$ cat src/rtl/seq_operand_mux.sv
// seq_operand_mux
//   Registered N-channel operand selector for the matrix multiplier datapath.
//   Direct mode (mode=0): every cycle in IDLE loads the channel chosen by sel.
//   Scan mode (mode=1): a start pulse streams channels 0..last_idx to the MAC
//   stage over a valid/ready handshake. A beat holds while out_ready is low,
//   and done pulses once after the final handshake.
//
// Ports
//   clk, rst_n    rising-edge clock, asynchronous active-low reset
//   in_bus        N flattened channels; channel i = in_bus[i*WIDTH +: WIDTH]
//   mode          0 = direct, 1 = scan (sampled only in IDLE)
//   sel           direct-mode channel index
//   start         begins a scan when in IDLE with mode=1
//   last_idx      final scan channel, sampled together with start
//   out_data      registered selected channel
//   out_idx       index of the channel currently in out_data
//   out_valid     out_data/out_idx valid
//   out_ready     consumer accepts the current beat (scan mode only)
//   busy          high while a scan is in progress
//   done          one-cycle pulse after the final scan handshake
//   err           one-cycle pulse on an out-of-range sel or last_idx
//
// Parameters: WIDTH data bits, N channels (2..256), SEL_W with 2**SEL_W >= N.
module seq_operand_mux #(
  parameter int WIDTH = 16,
  parameter int N     = 16,
  parameter int SEL_W = 4
) (
  input  logic               clk,
  input  logic               rst_n,
  input  logic [N*WIDTH-1:0] in_bus,
  input  logic               mode,
  input  logic [SEL_W-1:0]   sel,
  input  logic               start,
  input  logic [SEL_W-1:0]   last_idx,
  output logic [WIDTH-1:0]   out_data,
  output logic [SEL_W-1:0]   out_idx,
  output logic               out_valid,
  input  logic               out_ready,
  output logic               busy,
  output logic               done,
  output logic               err
);

  typedef enum logic {IDLE, SCAN} state_t;

  localparam int DEPTH = 1 << SEL_W;
  // N is compared in SEL_W+1 bits so that N == 2**SEL_W still fits.
  localparam logic [SEL_W:0] N_EXT = (SEL_W + 1)'(N);

  state_t           state;
  logic [SEL_W-1:0] last_q;

  // The channel table is padded out to the full index range so that any
  // SEL_W-bit index addresses a defined entry. Padding entries are never
  // loaded because illegal indices are rejected first.
  logic [WIDTH-1:0] ch [DEPTH];

  for (genvar i = 0; i < DEPTH; i++) begin : g_ch
    if (i < N) begin : g_real
      assign ch[i] = in_bus[i*WIDTH +: WIDTH];
    end else begin : g_pad
      assign ch[i] = '0;
    end
  end

  logic             sel_ok;
  logic             last_ok;
  logic [SEL_W-1:0] next_idx;

  always_comb begin
    sel_ok   = {1'b0, sel} < N_EXT;
    last_ok  = {1'b0, last_idx} < N_EXT;
    next_idx = out_idx + 1'b1;
  end

  // NOTE: all state below is updated with non-blocking assignments, so every
  // read in this block sees the value from before the clock edge.
  always_ff @(posedge clk or negedge rst_n) begin
    if (!rst_n) begin
      state     <= IDLE;
      last_q    <= '0;
      out_data  <= '0;
      out_idx   <= '0;
      out_valid <= 1'b0;
      busy      <= 1'b0;
      done      <= 1'b0;
      err       <= 1'b0;
    end else begin
      // done and err are single-cycle pulses.
      done <= 1'b0;
      err  <= 1'b0;

      unique case (state)
        IDLE: begin
          if (!mode) begin
            if (sel_ok) begin
              out_data  <= ch[sel];
              out_idx   <= sel;
              out_valid <= 1'b1;
            end else begin
              out_data  <= '0;
              out_valid <= 1'b0;
              err       <= 1'b1;
            end
          end else if (start) begin
            out_valid <= 1'b0;
            if (!last_ok) begin
              err <= 1'b1;
            end else begin
              last_q    <= last_idx;
              out_data  <= ch[0];
              out_idx   <= '0;
              out_valid <= 1'b1;
              busy      <= 1'b1;
              state     <= SCAN;
            end
          end else begin
            out_valid <= 1'b0;
          end
        end

        SCAN: begin
          // Without a handshake nothing is reloaded, so a stalled beat keeps
          // the data it captured even if in_bus changes underneath it.
          if (out_valid && out_ready) begin
            if (out_idx == last_q) begin
              out_valid <= 1'b0;
              busy      <= 1'b0;
              done      <= 1'b1;
              state     <= IDLE;
            end else begin
              out_idx  <= next_idx;
              out_data <= ch[next_idx];
            end
          end
        end

        default: state <= IDLE;
      endcase
    end
  end

endmodule

$ cat config.mk
export PLATFORM = asap7
export DESIGN_NAME = seq_operand_mux
export DESIGN_NICKNAME = d
export VERILOG_FILES = /design/src/rtl/seq_operand_mux.sv
export SDC_FILE = /design/constraint.sdc
export NUM_CORES = 1
export LEC_CHECK = 0
export BUFFER_PORTS_ARGS = -buffer_cell BUFx2_ASAP7_75t_R
export CORE_MARGIN = 1.2
export CORE_UTILIZATION = 45
export CORNER = TC
export DETAILED_ROUTE_END_ITERATION = 7
export PLACE_DENSITY = 0.76
export SYNTH_ARGS = -nofsm -noshare
export SYNTH_HDL_FRONTEND = slang
export SYNTH_SLANG_ARGS = --single-unit
$ cat constraint.sdc
# times in ps, capacitances in fF
create_clock -name clk -period 393 [get_ports clk]
set_input_delay 39.3 -clock clk [delete_from_list [all_inputs] [get_ports clk]]
set_output_delay 39.3 -clock clk [all_outputs]
set_load 1 [all_outputs]
# ---- Yosys cells after proc, flatten, opt, wreduce, memory -nomap -nowiden
# Index checks and enable logic that the tools add are counted.
# W data, S select, Z words.
dict set report classes {
  addsub 1
  order_cmp 2
  n_eq_ne 7
  n_mux 31
  bitwise 3
  n_reduce_logical 5
}
# op n
set op_table {}
lappend op_table {{$bmux W16 S4} 2}
lappend op_table {{$mux W16} 8}
lappend op_table {{$pmux W16 S2} 1}
lappend op_table {{$mux W4} 4}
lappend op_table {{$mux W1} 12}
lappend op_table {{$ge A5 B5 Y1 const B} 2}
lappend op_table {{$not A4 Y5} 2}
lappend op_table {{$pmux W4 S2} 1}
lappend op_table {{$ne A2 B2 Y1 const B} 3}
lappend op_table {{$pmux W1 S2} 3}
lappend op_table {{$reduce_and A3 Y1} 2}
lappend op_table {{$add A4 B1 Y4 const B} 1}
lappend op_table {{$eq A4 B4 Y1} 1}
lappend op_table {{$ne A2 B1 Y1 const B} 2}
lappend op_table {{$reduce_and A4 Y1} 1}
lappend op_table {{$ne A3 B3 Y1 const B} 1}
lappend op_table {{$reduce_and A2 Y1} 1}
lappend op_table {{$logic_and A1 B1 Y1} 1}
lappend op_table {{$not A1 Y1} 1}
dict set report word_totals {
  register_bits 28
  input_bits 269
  output_inout_bits 24
  elab_cells 56
}

# ---- Logic depth before layout (Yosys ltp)
# Gate-level depths: netlist of the first run.
dict set report logic_depth {
  word_depth 8
  ltp_mapped 9
  mapped_depth_nobuf 6
}

# ---- Least setup slack after synthesis of the first run
# No wires, ideal clock.
dict set report synth_path {
  path_kind {register to register}
  start {reg out_idx[3]}
  end {reg out_idx[2]}
  setup_ps 26.7
  t_arrival_ps 269.6
  required_ps 366.3
  setup_slack_ps 96.7
  stages_incl_launch_ff 8
  n_path_buf 1
  period_less_slack_ps 296.3
  path_cell_list {DFFASRHQNx1 -> XNOR2x1 -> AND4x2 -> NOR2x2 -> OR2x6 -> BUFx6f -> OA211x2 -> AOI21x1}
}
dict set report synth_via {
  elab_chain_len 3
}
# item line_no
set synth_rtl {}
lappend synth_rtl {{from (decl)} 37} ;# output logic [SEL_W-1:0] out_idx,
lappend synth_rtl {{from (signal assigned)} 99} ;# out_idx <= sel;
lappend synth_rtl {{from (signal assigned)} 133} ;# out_idx <= next_idx;
lappend synth_rtl {{$eq A4 B4 Y1} 127} ;# if (out_idx == last_q) begin
lappend synth_rtl {{$ne A2 B2 Y1 (no line)} -}
lappend synth_rtl {{$reduce_and A3 Y1 (no line)} -}
# Every way passes these cells.
# A chain may end at the register's enable or synchronous reset.

# ---- Worst setup path after layout of the first run
dict set report layout_path {
  start {reg out_idx[0]}
  end {reg out_data[5]}
}
dict set report layout_via {
  elab_chain_len 8
  word_cells_on_any_way 11
  cone_classes {1 x add/sub; 2 x eq/ne; 6 x mux; 1 x bitwise; 1 x reduce/logical}
}
# item line_no
set layout_rtl {}
lappend layout_rtl {{$add A4 B1 Y4} 74} ;# next_idx = out_idx + 1'b1;
lappend layout_rtl {{$not A4 Y5 (not written as such)} 134} ;# out_data <= ch[next_idx];
lappend layout_rtl {{$bmux W16 S4} 134}
lappend layout_rtl {{$mux W16 (not written as such) (2 in a row)} 134}
lappend layout_rtl {{$mux W16} 127}
lappend layout_rtl {{$mux W16} 126} ;# if (out_valid && out_ready) begin
lappend layout_rtl {{$pmux W16 S2} 94} ;# unique case (state)
lappend layout_rtl {{to (signal assigned)} 98} ;# out_data <= ch[sel];
lappend layout_rtl {{to (signal assigned)} 112} ;# out_data <= ch[0];
lappend layout_rtl {{to (signal assigned)} 134}
lappend layout_rtl {{to (decl)} 36} ;# output logic [WIDTH-1:0] out_data,
# Parallel ways exist; a longest one is shown, timed or not. The select of a mux whose other input is x is not followed.

==> impl.org, run 1 <==
** Layout
- The sequential cells in the finished layout cover a total of between 10 and 15 µm².
- Final nets :: about 1.6k
- Most frequent cells in the layout :: 295 x BUFx2, 274 x OA211x2, 259 x NAND2x1
- The finished cells cover roughly 130 µm².
- 0 antenna diodes ended up in the layout.
- Area growth, synth to finish :: 19.8%
- In the final layout, the multi-input gates occupy about 79 µm².
- Count of filler cells inserted in the layout :: approximately 1.4k
- Once layout is complete, the utilization of the core stands at 0.554.
- Leaving out fill and tap cells, the most frequent cell in the layout is BUFx2.
- In the final layout, the share of cells above drive strength 1 is 0.469.
- Cell Count, Final, Fillers Out :: ~1.5k

** Clock network
- H-tree depth reported by CTS :: 1
- The clock net in this run drives a total of 28 sinks.
- CTS placed an instance of BUFx4 at the clock tree root.
- Number of CTS-inserted buffers :: 3
- Clock input transition at the sequential cells of the worst setup and hold paths :: 32 ps
- At the later pin of the worst-skew pair, clock insertion delay measures roughly 57 ps.
- TritonCTS built the clock tree.
- The longest clock path from root to sink contains 2 buffers.

** Floorplan
- Horizontal extent of the die :: around 18 µm
- Row Count :: 56
- Area of the die :: about 320 µm²
- Area of the core :: between 200 and 250 µm²
- In this run the count of I/O pins placed on the die edge is between 200 and 300.
- Height of the die :: between 15 and 20 µm
- Initial Utilization :: 0.463

** Timing
- Setup violations remaining at the end of the flow were counted as 0.
- For the pin with the worst max-slew slack, the measured transition is 208 ps.
- Summed over all failing endpoints, the final setup total negative slack is 0 ps.
- Final worst-path cycle share :: 0.979
- Top achievable clock speed :: 2.60 GHz
- Hold Worst Slack :: -0.102 ps
- The count of pins over their slew limit was 0.
- Worst setup skew after layout :: between 3 and 4 ps
- Unrepaired setup endpoints after global routing :: no
- Final Critical Period :: ~380 ps
- Final-report hold violation count :: 1
- Worst slew margin relative to its limit :: 0.349

** Worst setup path
- At the worst endpoint, the arrival time is 429 ps.
- The slowest stage of the critical path belongs to the cell DFFASRHQNx1.
- The critical path in this run is classified as reg -> reg.
- Critical Path Fanout Max :: 100
- STA classifies the critical path startpoint as a flop.
- The worst setup path is captured at a flop.
- On the worst path, the slowest cell contributes a delay of about 75 ps.
- STA puts the critical path data required time at about 440 ps.
- In this run the critical register-to-register path is launched from out_idx[0]$_DFFE_PN0P_.
- The critical path starts at out_idx[0]$_DFFE_PN0P_.
- CP Cell Sequence :: BUFx6f -> BUFx24 -> OA211x2 -> OR3x1 -> AND3x1 -> NOR2x1 -> AO221x2

** Routing
- Number of DRC violations after detailed-routing iteration 0 :: 429
- In the final routing, the length of wire on M2 measures ~1.2 mm.
- Detailed routing placed a total of between 1.5 and 2 mm of wire on M3.
- After detailed routing, the number of remaining DRC violations is 0.
- Wire length after detailed routing :: 3.82 mm
- Wire segments on M4 add up to ~700 µm in the final route.
- Count of vias placed by the detailed router :: 11.7k
- Count of nets left with antenna violations after detail routing :: 0
- First drt pass iteration count :: 4
- WL per Instance :: between 2 and 3 µm
- After detailed routing, the number of vias per cell comes to ~7.9.

** Placement
- Once placement finished, the instance area stood at 128 µm².
- Count of input and output buffers :: slightly below 300
- The congestion estimate from routability-driven global placement came to around 0.62.
- Detailed placement HPWL :: between 3 and 4 mm
- Placed Cells :: approximately 1.5k

** Synth
- Counting distinct cell types in the post-synthesis netlist gives 28.
- For this run, the number of Yosys warnings is 1.
- Synth async-reset ratio :: 1.00
- Largest cells by area after synthesis :: OA211x2 30%, NAND2x1 21%, DFFASRHQNx1 9.9%
- A synthesized cell averages 0.0956 µm².
- In this run the cell area of the synthesized design comes to approximately 110 µm².
- The share of synthesized area in the top cell type comes to 0.297.
- For this run, the leading register cell type out of synthesis is DFFASRHQNx1.
- Flip-flop and latch count after synthesis :: 28
- Share of synthesized area occupied by flip-flops and latches :: 0.0986
- Biggest area consumer among synthesized cells :: OA211x2
- Synthesis produced 1127 cells.

** Hold path
- The startpoint identified for the worst hold timing path is out_ready.
- Worst hold path class :: in -> reg

** Power and ir drop
- Pwr/cell area :: between 2000 and 2500 nW/µm²
- Of the total power, combinational logic draws 0.679.
- Worst supply voltage drop on vdd :: between 1 and 1.5 mV
- Clock network fraction of design power :: 0.146
- Share of total power in sequential cells :: 0.175
- Cell internal power was estimated by the tool at 0.168 mW.
- In this run the static leakage power is between 100 and 150 nW.
- Of the total power, the share spent switching nets is 0.435.
- Power dissipated by switching net loads :: about 0.13 mW
- Total power after layout :: between 0.2 and 0.3 mW

** Flow run
- Number of max-capacitance violations reported :: 0

** GRT
- Via count of the first global-routing pass :: approximately 10k
- Largest net degree at the start of global routing :: approximately 100
- Combined global-route utilization of all metal layers :: 0.137
- First-pass GRT wire length :: 5.56 mm
- Total congestion overflow after global routing :: 0

** Outcome
- The checks that failed: hold timing.
- The flow ran to the end, but the final reports show violations.
[through the flow]
| stage | hold slack (ps) | worst slack (ps) |
|---|---|---|
| 3_3_place_gp | 58.3 | 53.5 |
| 2_1_floorplan | 18.1 | 96.7 |
| 6_report | -0.102 | 8.08 |
| 3_5_place_dp | 58.9 | 51.8 |
| 4_1_cts | 0.867 | 50.6 |
| 5_1_grt | 0.0498 | 23.5 |
[Yosys cell counts (all sizes together) (2+ instances only)]
cell type / instances
OA211: 274
NAND2: 259
INV: 220
BUF: 106
OR3: 66
AND3: 34
OR4: 32
DFFASRHQN: 28
NOR2: 27
AND2: 22
AO221: 17
AOI22: 16
XNOR2: 8
AO21: 7
AOI21: 3
OR2: 2
[layer usage]
metal | share of wire | global-route usage | vias up
M7 | 0.0016 | 0.00265 | -
M6 | 0.0034 | 0.00309 | 8
M5 | 0.074 | 0.0540 | 12
M4 | 0.19 | 0.0619 | 234
M3 | 0.43 | 0.250 | 1299
M2 | 0.31 | 0.303 | 5828
M1 | - | - | 4323
[layout make-up]
cell class | instances | share of cell area
clock inverters | 1 | 0.000565
repair buffers | 321 | 0.192
well taps | 112 | 0.0253
multi-input cells | 771 | 0.612
tie cells | 29 | 0.00983
inverters | 220 | 0.0747
clock buffers | 3 | 0.00237
flip-flops and latches | 28 | 0.0823
[kinds of logic (layout without fill, tap and decap cells)]
kind of cell,Yosys count,after routing,share of synthesized area
compound gates,320,320,0.355
xor+xnor,8,8,0.0125
buf+inv,326,545,0.167
flops,28,28,0.0986
other cells,2,29,0.000812
simple gates,443,443,0.366
[worst max-delay path, delay by kind of cell, from the launching register on]
family | cells | cell delay (ps)
buffers and inverters | 2 | 70
flip-flops | 1 | 75
AO/OA/AOI/OAI | 2 | 92
AND/OR/NAND/NOR | 3 | 75
[power by group through the flow]
stage	Sequential (mW)	Combinational [mW]	Clock (mW)
floorplan	0.0543	0.121	0
global placement	0.0543	0.197	0
detailed placement	0.0543	0.199	0
CTS	0.0523	0.200	0.0426
global route	0.0523	0.210	0.0444
finish	0.0523	0.203	0.0436
[registers in the layout, indices dropped and copies added, names as in the netlist]
signal and count:
out_data 16, last_q 4, out_idx 4, busy 1, done 1, out_valid 1
state 1
[what timing repair did]
action                    in CTS  in global routing
hold buffers                   5                  0
resized for setup              0                  0
hold endpoints to repair      10                  0
setup buffers                  0                  0
[final timing paths]
check                                                end  slack (ps)  cells past startpoint
worst min-delay path                      done$_DFF_PN0_        -0.1                      2
worst max-delay path             out_data[5]$_DFFE_PN0P_           8                      7
max in group asynchronous       out_data[13]$_DFFE_PN0P_         349                      2
min in group asynchronous          last_q[0]$_DFFE_PN0P_          14                      2
worst max register to register   out_data[5]$_DFFE_PN0P_           8                      7
worst min register to register          busy$_DFFE_PN0P_          57                      1
(Power assumes the default switching activity.)
==> run 2: changes to the inputs <==
- CORE_MARGIN: 1.2 -> default
==> impl.org, run 2 (same netlist as run 1, synthesis figures left out) <==
** Timing
- Setup repair after global routing left no endpoint under its margin.
- The share of the clock period used by the worst path was 0.912 (-0.0676).
- Worst slew pin tran :: 221 ps (+12.3 ps)
- The worst slew margin relative to its limit came to 0.311 (-0.0386).
- Hold Worst Slack :: 12.3 ps (+12.4 ps)
- The final count of hold timing violations came to 0 (-1).
- The worst-case setup margin in the final layout is 34.6 ps (+26.5 ps).
- The sum of negative setup slack was 0 ps (unchanged).
- Final setup violation count :: 0 (unchanged)
- The post-route clock skew was 3.52 ps (+0.262 ps).
- Final Critical Period :: 358 ps (-26.5 ps)
- Top achievable clock speed :: 2.79 GHz (+7.4%)
- Final Max Slew Viols :: 0 (unchanged)

** Clock network
- The CTS sink count was 28 (unchanged).
- The number of CTS-inserted buffers came to 3 (unchanged).
- The H-tree level count was 1 (unchanged).
- Clock input transition at the sequential cells of the worst setup and hold paths :: 33 ps (about the same)
- # Post-CTS Setup Buffers :: 0 (unchanged)
- The count of cells resized by post-cts repair was 0 (unchanged).
- Cell chosen for the clock root :: BUFx4
- Clock tree from TritonCTS :: done
- Number of buffers between clock root and the deepest sink :: 2 (unchanged)
- Hold-fix buffers, CTS :: 4 (-1)
- The source-to-sink clock delay at the later pin of the worst-skew pair was 58 ps (about the same).

** Placement
- Final weighted congestion in routability-driven placement :: 0.665 (+7.0%)
- The worst-case setup slack after placement came to 50.6 ps (-1.24 ps).
- The placed instance area came to 129 µm² (+0.39%).
- Count of input and output buffers :: 291 (unchanged)
- The cell count after placement was 1481 (+0.34%).
- Detailed placement HPWL :: 3.13 mm (+2.7%)

** Layout
- Leading cell type in the layout, fill and taps excluded :: BUFx2
- Number of diodes added for antenna fixing :: 0 (unchanged)
- Final nets :: 1647 (+0.24%)
- Register ranked first by flip-flop count :: out_data
- Top Registers :: out_data x16, last_q x4, out_idx x4
- In the layout the commonest cells are 296 x BUFx2, 274 x OA211x2, 259 x NAND2x1.
- The final core utilization is 0.545 (-0.00924).
- Compared with the post-synthesis result, the final layout area differs by 20.3%.
- The fraction of final layout cells with drive strength greater than 1 came to 0.471 (+0.00154).
- The non-filler instance count after layout is 1491 (+0.40%).
- The cell area after layout came to 130 µm² (+0.44%).
- Max FFs per register :: 16 (unchanged)

** Power and ir drop
- The clock power share came to 0.147 (about the same).
- The total power per unit cell area was 2330 nW/µm² (+0.52%).
- The sequential power share came to 0.173 (-0.002).
- Switch share :: 0.437 (+0.00125)
- The total power came to 0.301 mW (+0.96%).
- The maximum vdd ir drop was 1.86 mV (+59%).
- The part of the total power dissipated in combinational logic was 0.680 (about the same).
- The net switching power figure was 0.132 mW (+1.3%).
- The leakage power is 113 nW (+0.60%).
- Power Internal :: 0.170 mW (+0.74%)

** Worst setup path
- Crit path launch type :: flop
- Number of cells on the worst reg-to-reg path :: 8 (+1)
- CP Cell Sequence :: BUFx6f -> BUFx24 -> NAND2x1 -> OA211x2 -> OR3x1 -> AND3x1 -> NOR2x1 -> AO221x2
- Family with the most delay on the worst path :: buffers and inverters
- The data arrival time at the worst-slack endpoint came to 402 ps (-26 ps).
- Worst setup path category :: reg -> reg
- Critical Path Fanout Max :: 78 (-22%)
- STA classifies the critical path endpoint as a flop.
- Buffers plus inverters on the worst setup path :: 2 (unchanged)
- Endpoint required time on the critical path :: 437 ps (about the same)
- The largest individual stage delay along the critical path comes from the cell DFFASRHQNx1.
- Peak per-stage delay on the critical path :: 76 ps (about the same)
- Logic depth of the worst path, buffers included :: 8 (+1)

** Floorplan
- The starting utilization of the core area was 0.453 (-0.00971).
- Area of the die :: 305 µm² (-4.4%)
- Area of the core :: 238 µm² (+2.1%)
- The vertical extent of the die is 17.5 µm (-2.2%).
- Horizontal extent of the die :: 17.5 µm (-2.2%)
- Number of top-level pins :: 293 (unchanged)
- Row Count :: 57 (+1.8%)

** GRT
- The via count of the first global-routing pass is 10.4k (+0.37%).
- Largest net degree at the start of global routing :: 79 (-22%)
- Total congestion overflow after global routing :: 0 (unchanged)
- The wire length of the first global-routing pass is 5.58 mm (+0.34%).
- Combined global-route utilization of all metal layers :: 0.147 (+0.00989)

** Routing
- The highest metal layer carrying signal wires in the routed design is M7.
- Number of DRC violations after detailed-routing iteration 0 :: 439 (+2.3%)
- WL per Instance :: 2.61 µm (+1.6%)
- Routed wire length on M4 :: 734 µm (+2.5%)
- Count of vias placed by the detailed router :: 11.8k (+0.73%)
- The final routed DRC violation total is 0 (unchanged).
- The total length of routed M3 wires came to 1.68 mm (+3.2%).
- Count of nets left with antenna violations after detail routing :: 0 (unchanged)
- The average via count per standard cell is 7.91 (+0.32%).
- Wire length after detailed routing :: 3.89 mm (+2.0%)
- M2 wire length :: 1.21 mm (+3.2%)
- First drt pass iteration count :: 4 (unchanged)

** Flow run
- Number of max-capacitance violations reported :: 0 (unchanged)

** Outcome
- Run status :: finished, final reports clean

** Hold path
- Worst hold path class :: in -> async
==> run 2: cell count changes in the layout (fill, tap and decap cells not counted) <==
cell,delta
BUFx6f,+5
BUFx3,-1
BUFx2,+1
BUFx10,-1
==> run 2: path summary, 6_finish.rpt <==
kind	endpoint	slack, ps	from
hold / removal	last_q[1]$_DFFE_PN0P_	12	rst_n
max in group asynchronous	out_data[13]$_DFFE_PN0P_	347	rst_n
setup / recovery	out_data[13]$_DFFE_PN0P_	35	out_idx[0]$_DFFE_PN0P_
setup reg to reg	out_data[13]$_DFFE_PN0P_	35	out_idx[0]$_DFFE_PN0P_
hold reg to reg	busy$_DFFE_PN0P_	57	busy$_DFFE_PN0P_
min in group clk	last_q[1]$_DFFE_PN0P_	13	last_idx[1]
==> run 2: final cells by class <==
class,count,area (µm²)
repair buffers,325,25.3
flip-flops and latches,28,10.6
fillers,1377,108
multi-input cells,771,79.0
clock buffers,3,0.306
tie cells,29,1.27
well taps,114,3.32
clock inverters,1,0.0729
inverters,220,9.64
==> run 2: power by group through the flow <==
stage	clock, mW	sequential (mW)	combinational (mW)
floorplan	0	0.0543	0.121
global placement	0	0.0543	0.199
detailed placement	0	0.0543	0.201
CTS	0.0437	0.0523	0.202
global route	0.0463	0.0523	0.212
finish	0.0443	0.0523	0.205
==> run 2: routing by layer <==
metal / vias up / track usage
M7: - / 0.00244
M2: 5944 / 0.325
M4: 228 / 0.0697
M1: 4329 / -
M6: 2 / 0
M5: 4 / 0.0552
M3: 1282 / 0.270
==> run 2: worst register-to-register path: stages (launching register included) <==
cell         delay, ps
DFFASRHQNx1         76
BUFx6f              41
BUFx24              47
NAND2x1             51
OA211x2             37
OR3x1               33
AND3x1              21
NOR2x1              10
AO221x2             30
==> run 3: changes to the inputs <==
- PLACE_DENSITY: 0.76 -> 0.73
==> impl.org, run 3 (same netlist as run 1, synthesis figures left out) <==
** Outcome
- The flow ran to the end, but the final reports show violations.
- Failing checks :: hold timing

** Worst setup path
- The worst setup path is launched from a flop.
- The slowest stage of the critical path belongs to the cell DFFASRHQNx1.
- The peak per-stage delay on the critical path came to 76 ps (about the same).
- The critical path in this run is classified as reg -> reg.
- The data arrival time at the worst-slack endpoint was 408 ps (+5 ps).
- The critical path buffer and inverter count was 2 (unchanged).
- Family with the most delay on the worst path :: buffers and inverters
- Critical Path Fanout Max :: 88 (+13%)
- The worst setup path is captured at a flop.
- Endpoint required time on the critical path :: 436 ps (about the same)
- Walking the worst path, the cells encountered are BUFx3 -> BUFx10 -> NAND2x1 -> OA211x2 -> OR3x1 -> AND3x1 -> NOR2x1 -> AO221x2.

** Power and ir drop
- Pwr/cell area :: 2300 nW/µm² (-1.3%)
- Worst supply voltage drop on vdd :: 1.33 mV (-29%)
- The leakage power is 112 nW (-0.79%).
- The total power was 0.296 mW (-1.6%).

** Timing
- Final-report hold violation count :: 3 (+3)
- Final Critical Period :: 365 ps (+6.31 ps)
- The total of endpoints with negative setup slack in the final report came to 0 (unchanged).
- Setup repair after global routing left no endpoint under its margin.
- The worst slew margin relative to its limit is 0.299 (-0.0119).
- Final worst-path cycle share :: 0.928 (+0.0161)
- The sum of negative setup slack was 0 ps (unchanged).
- Top achievable clock speed :: 2.74 GHz (-1.7%)
- The count of pins over their slew limit came to 0 (unchanged).
- The actual slew at the worst max-slew pin is 224 ps (+3.80 ps).
- The post-route clock skew came to 3.74 ps (+0.222 ps).
- The worst hold slack after final layout came to -0.872 ps (-13.2 ps).

** Floorplan
- Number of top-level pins :: 293 (unchanged)
- The area of the die is 305 µm² (unchanged).
- The standard cell core area came to 238 µm² (unchanged).
- The vertical extent of the die came to 17.5 µm (unchanged).
- The site row count was 57 (unchanged).
- Initial Utilization :: 0.453 (unchanged)
- Horizontal extent of the die :: 17.5 µm (unchanged)

** Routing
- Count of vias placed by the detailed router :: 11.5k (-2.3%)
- Remaining DRCs :: 0 (unchanged)
- Wire length after detailed routing :: 3.74 mm (-4.1%)
- The total iterations of the first detailed-routing run was 4 (unchanged).
- Number of DRC violations after detailed-routing iteration 0 :: 446 (+1.6%)
- The average via count per standard cell is 7.73 (-2.3%).
- WL per Instance :: 2.51 µm (-4.0%)
- Count of nets left with antenna violations after detail routing :: 0 (unchanged)

** Clock network
- The clock transition time at the flip-flop clock pins of the worst setup and hold paths came to 30 ps (-3 ps).
- Clock latency reported for the late side of the worst-skew pair :: 57 ps (about the same)
- The number of buffers between clock root and the deepest sink came to 2 (unchanged).
- TritonCTS built the clock tree.
- The H-tree level count came to 1 (unchanged).
- The tree is rooted in a BUFx4.
- The number of buffers inserted to repair setup after CTS came to 0 (unchanged).
- The number of hold buffers added after cts is 4 (unchanged).
- The count of cells resized by post-cts repair came to 0 (unchanged).
- The number of CTS-inserted buffers is 3 (unchanged).
- Sink count of the clock tree :: 28 (unchanged)

** Layout
- The library cells used most frequently in the layout, excluding fill and tap cells, are 294 x BUFx2, 274 x OA211x2, 259 x NAND2x1.
- The combined area of the multi-input logic cells is 79.0 µm² (unchanged).
- Max FFs per register :: 16 (unchanged)
- Compared with the post-synthesis result, the final layout area differs by 19.9%.
- More flip-flops sit in one register than any other, and that register is out_data.
- Count of filler cells inserted in the layout :: 1390 (+0.94%)
- Leading cell type in the layout, fill and taps excluded :: BUFx2
- Area taken by flip-flops and latches :: 10.6 µm² (unchanged)
- Number of diodes added for antenna fixing :: 0 (unchanged)
- Layout cell share with drive strength beyond 1 :: 0.470 (about the same)
- Top Registers :: out_data x16, last_q x4, out_idx x4
- Final nets :: 1647 (unchanged)

** GRT
- First-pass GRT wire length :: 5.46 mm (-2.2%)
- Largest net degree at the start of global routing :: 93 (+18%)
- The via count of the first global-routing pass is 10.5k (+1.1%).
- The total global-route track usage is 0.142 (-0.00489).
- The overflow left after global routing came to 0 (unchanged).

** Flow run
- The number of violations of the max-capacitance limit was 0 (unchanged).

** Placement
- The detailed placement HPWL came to 2.97 mm (-5.0%).
- The count of input and output buffers is 291 (unchanged).
- The final weighted congestion of routability-driven global placement is 0.653 (-1.8%).

** Hold path
- The min-delay analysis places its worst path in the category in -> async.
run 3: cell count changes in the layout (fill, tap and decap cells not counted), sizes merged:
cell | before | now
INV | 221 | 220
run 3: routing by layer:
metal | vias to the layer above | global-route usage | wire [µm]
M1 | 4328 | - | -
M2 | 5815 | 0.317 | 1160
M3 | 1162 | 0.272 | 1670
M4 | 200 | 0.0626 | 680
M5 | 5 | 0.0408 | 211
M6 | 2 | 0 | 1
M7 | - | 0.00187 | 5
run 3: final timing paths:
kind / cells past startpoint / slack (ps) / start / endpoint
min: 1 / -0.9 / rst_n / busy$_DFFE_PN0P_
max: 8 / 28 / out_idx[0]$_DFFE_PN0P_ / out_data[8]$_DFFE_PN0P_
max reg2reg: 8 / 28 / out_idx[0]$_DFFE_PN0P_ / out_data[8]$_DFFE_PN0P_
min in group clk: 2 / 2 / out_ready / done$_DFF_PN0_
max in group asynchronous: 1 / 364 / rst_n / out_data[8]$_DFFE_PN0P_
min reg2reg: 1 / 60 / busy$_DFFE_PN0P_ / busy$_DFFE_PN0P_
run 3: worst register-to-register path: cells and delay by family (launching register included):
kind	cells	stage delay [ps]
AND/OR/NAND/NOR	4	114
buffers and inverters	2	93
AO/OA/AOI/OAI	2	69
flip-flops	1	76
run 3: area by class of cell:
type	instances	share of cell area
Tie cell	29	0.00982
Timing Repair Buffer	325	0.193
Sequential cell	28	0.0822
Tap cell	114	0.0257
Multi-Input combinational cell	771	0.612
Clock buffer	3	0.00237
Inverter	220	0.0746
run 3: where the power goes:
group | leakage [nW] | switching [mW] | internal [mW]
Sequential | 4.46 | 0 | 0.0523
Combinational | 107 | 0.102 | 0.101
Clock | 0.358 | 0.0270 | 0.0141
Total | 112 | 0.129 | 0.168
run 3: per-stage QoR:
step / cells / setup slack (ps) / utilization / area (µm²)
floorplan: 1154 / 96.7 / - / 109
global placement: 1483 / 51.9 / 0.541 / 129
detailed placement: 1483 / 48.3 / 0.541 / 129
CTS: 1490 / 46.7 / 0.543 / 129
global route: 1490 / 27.7 / 0.543 / 129
finish: 1490 / 28.3 / 0.543 / 129
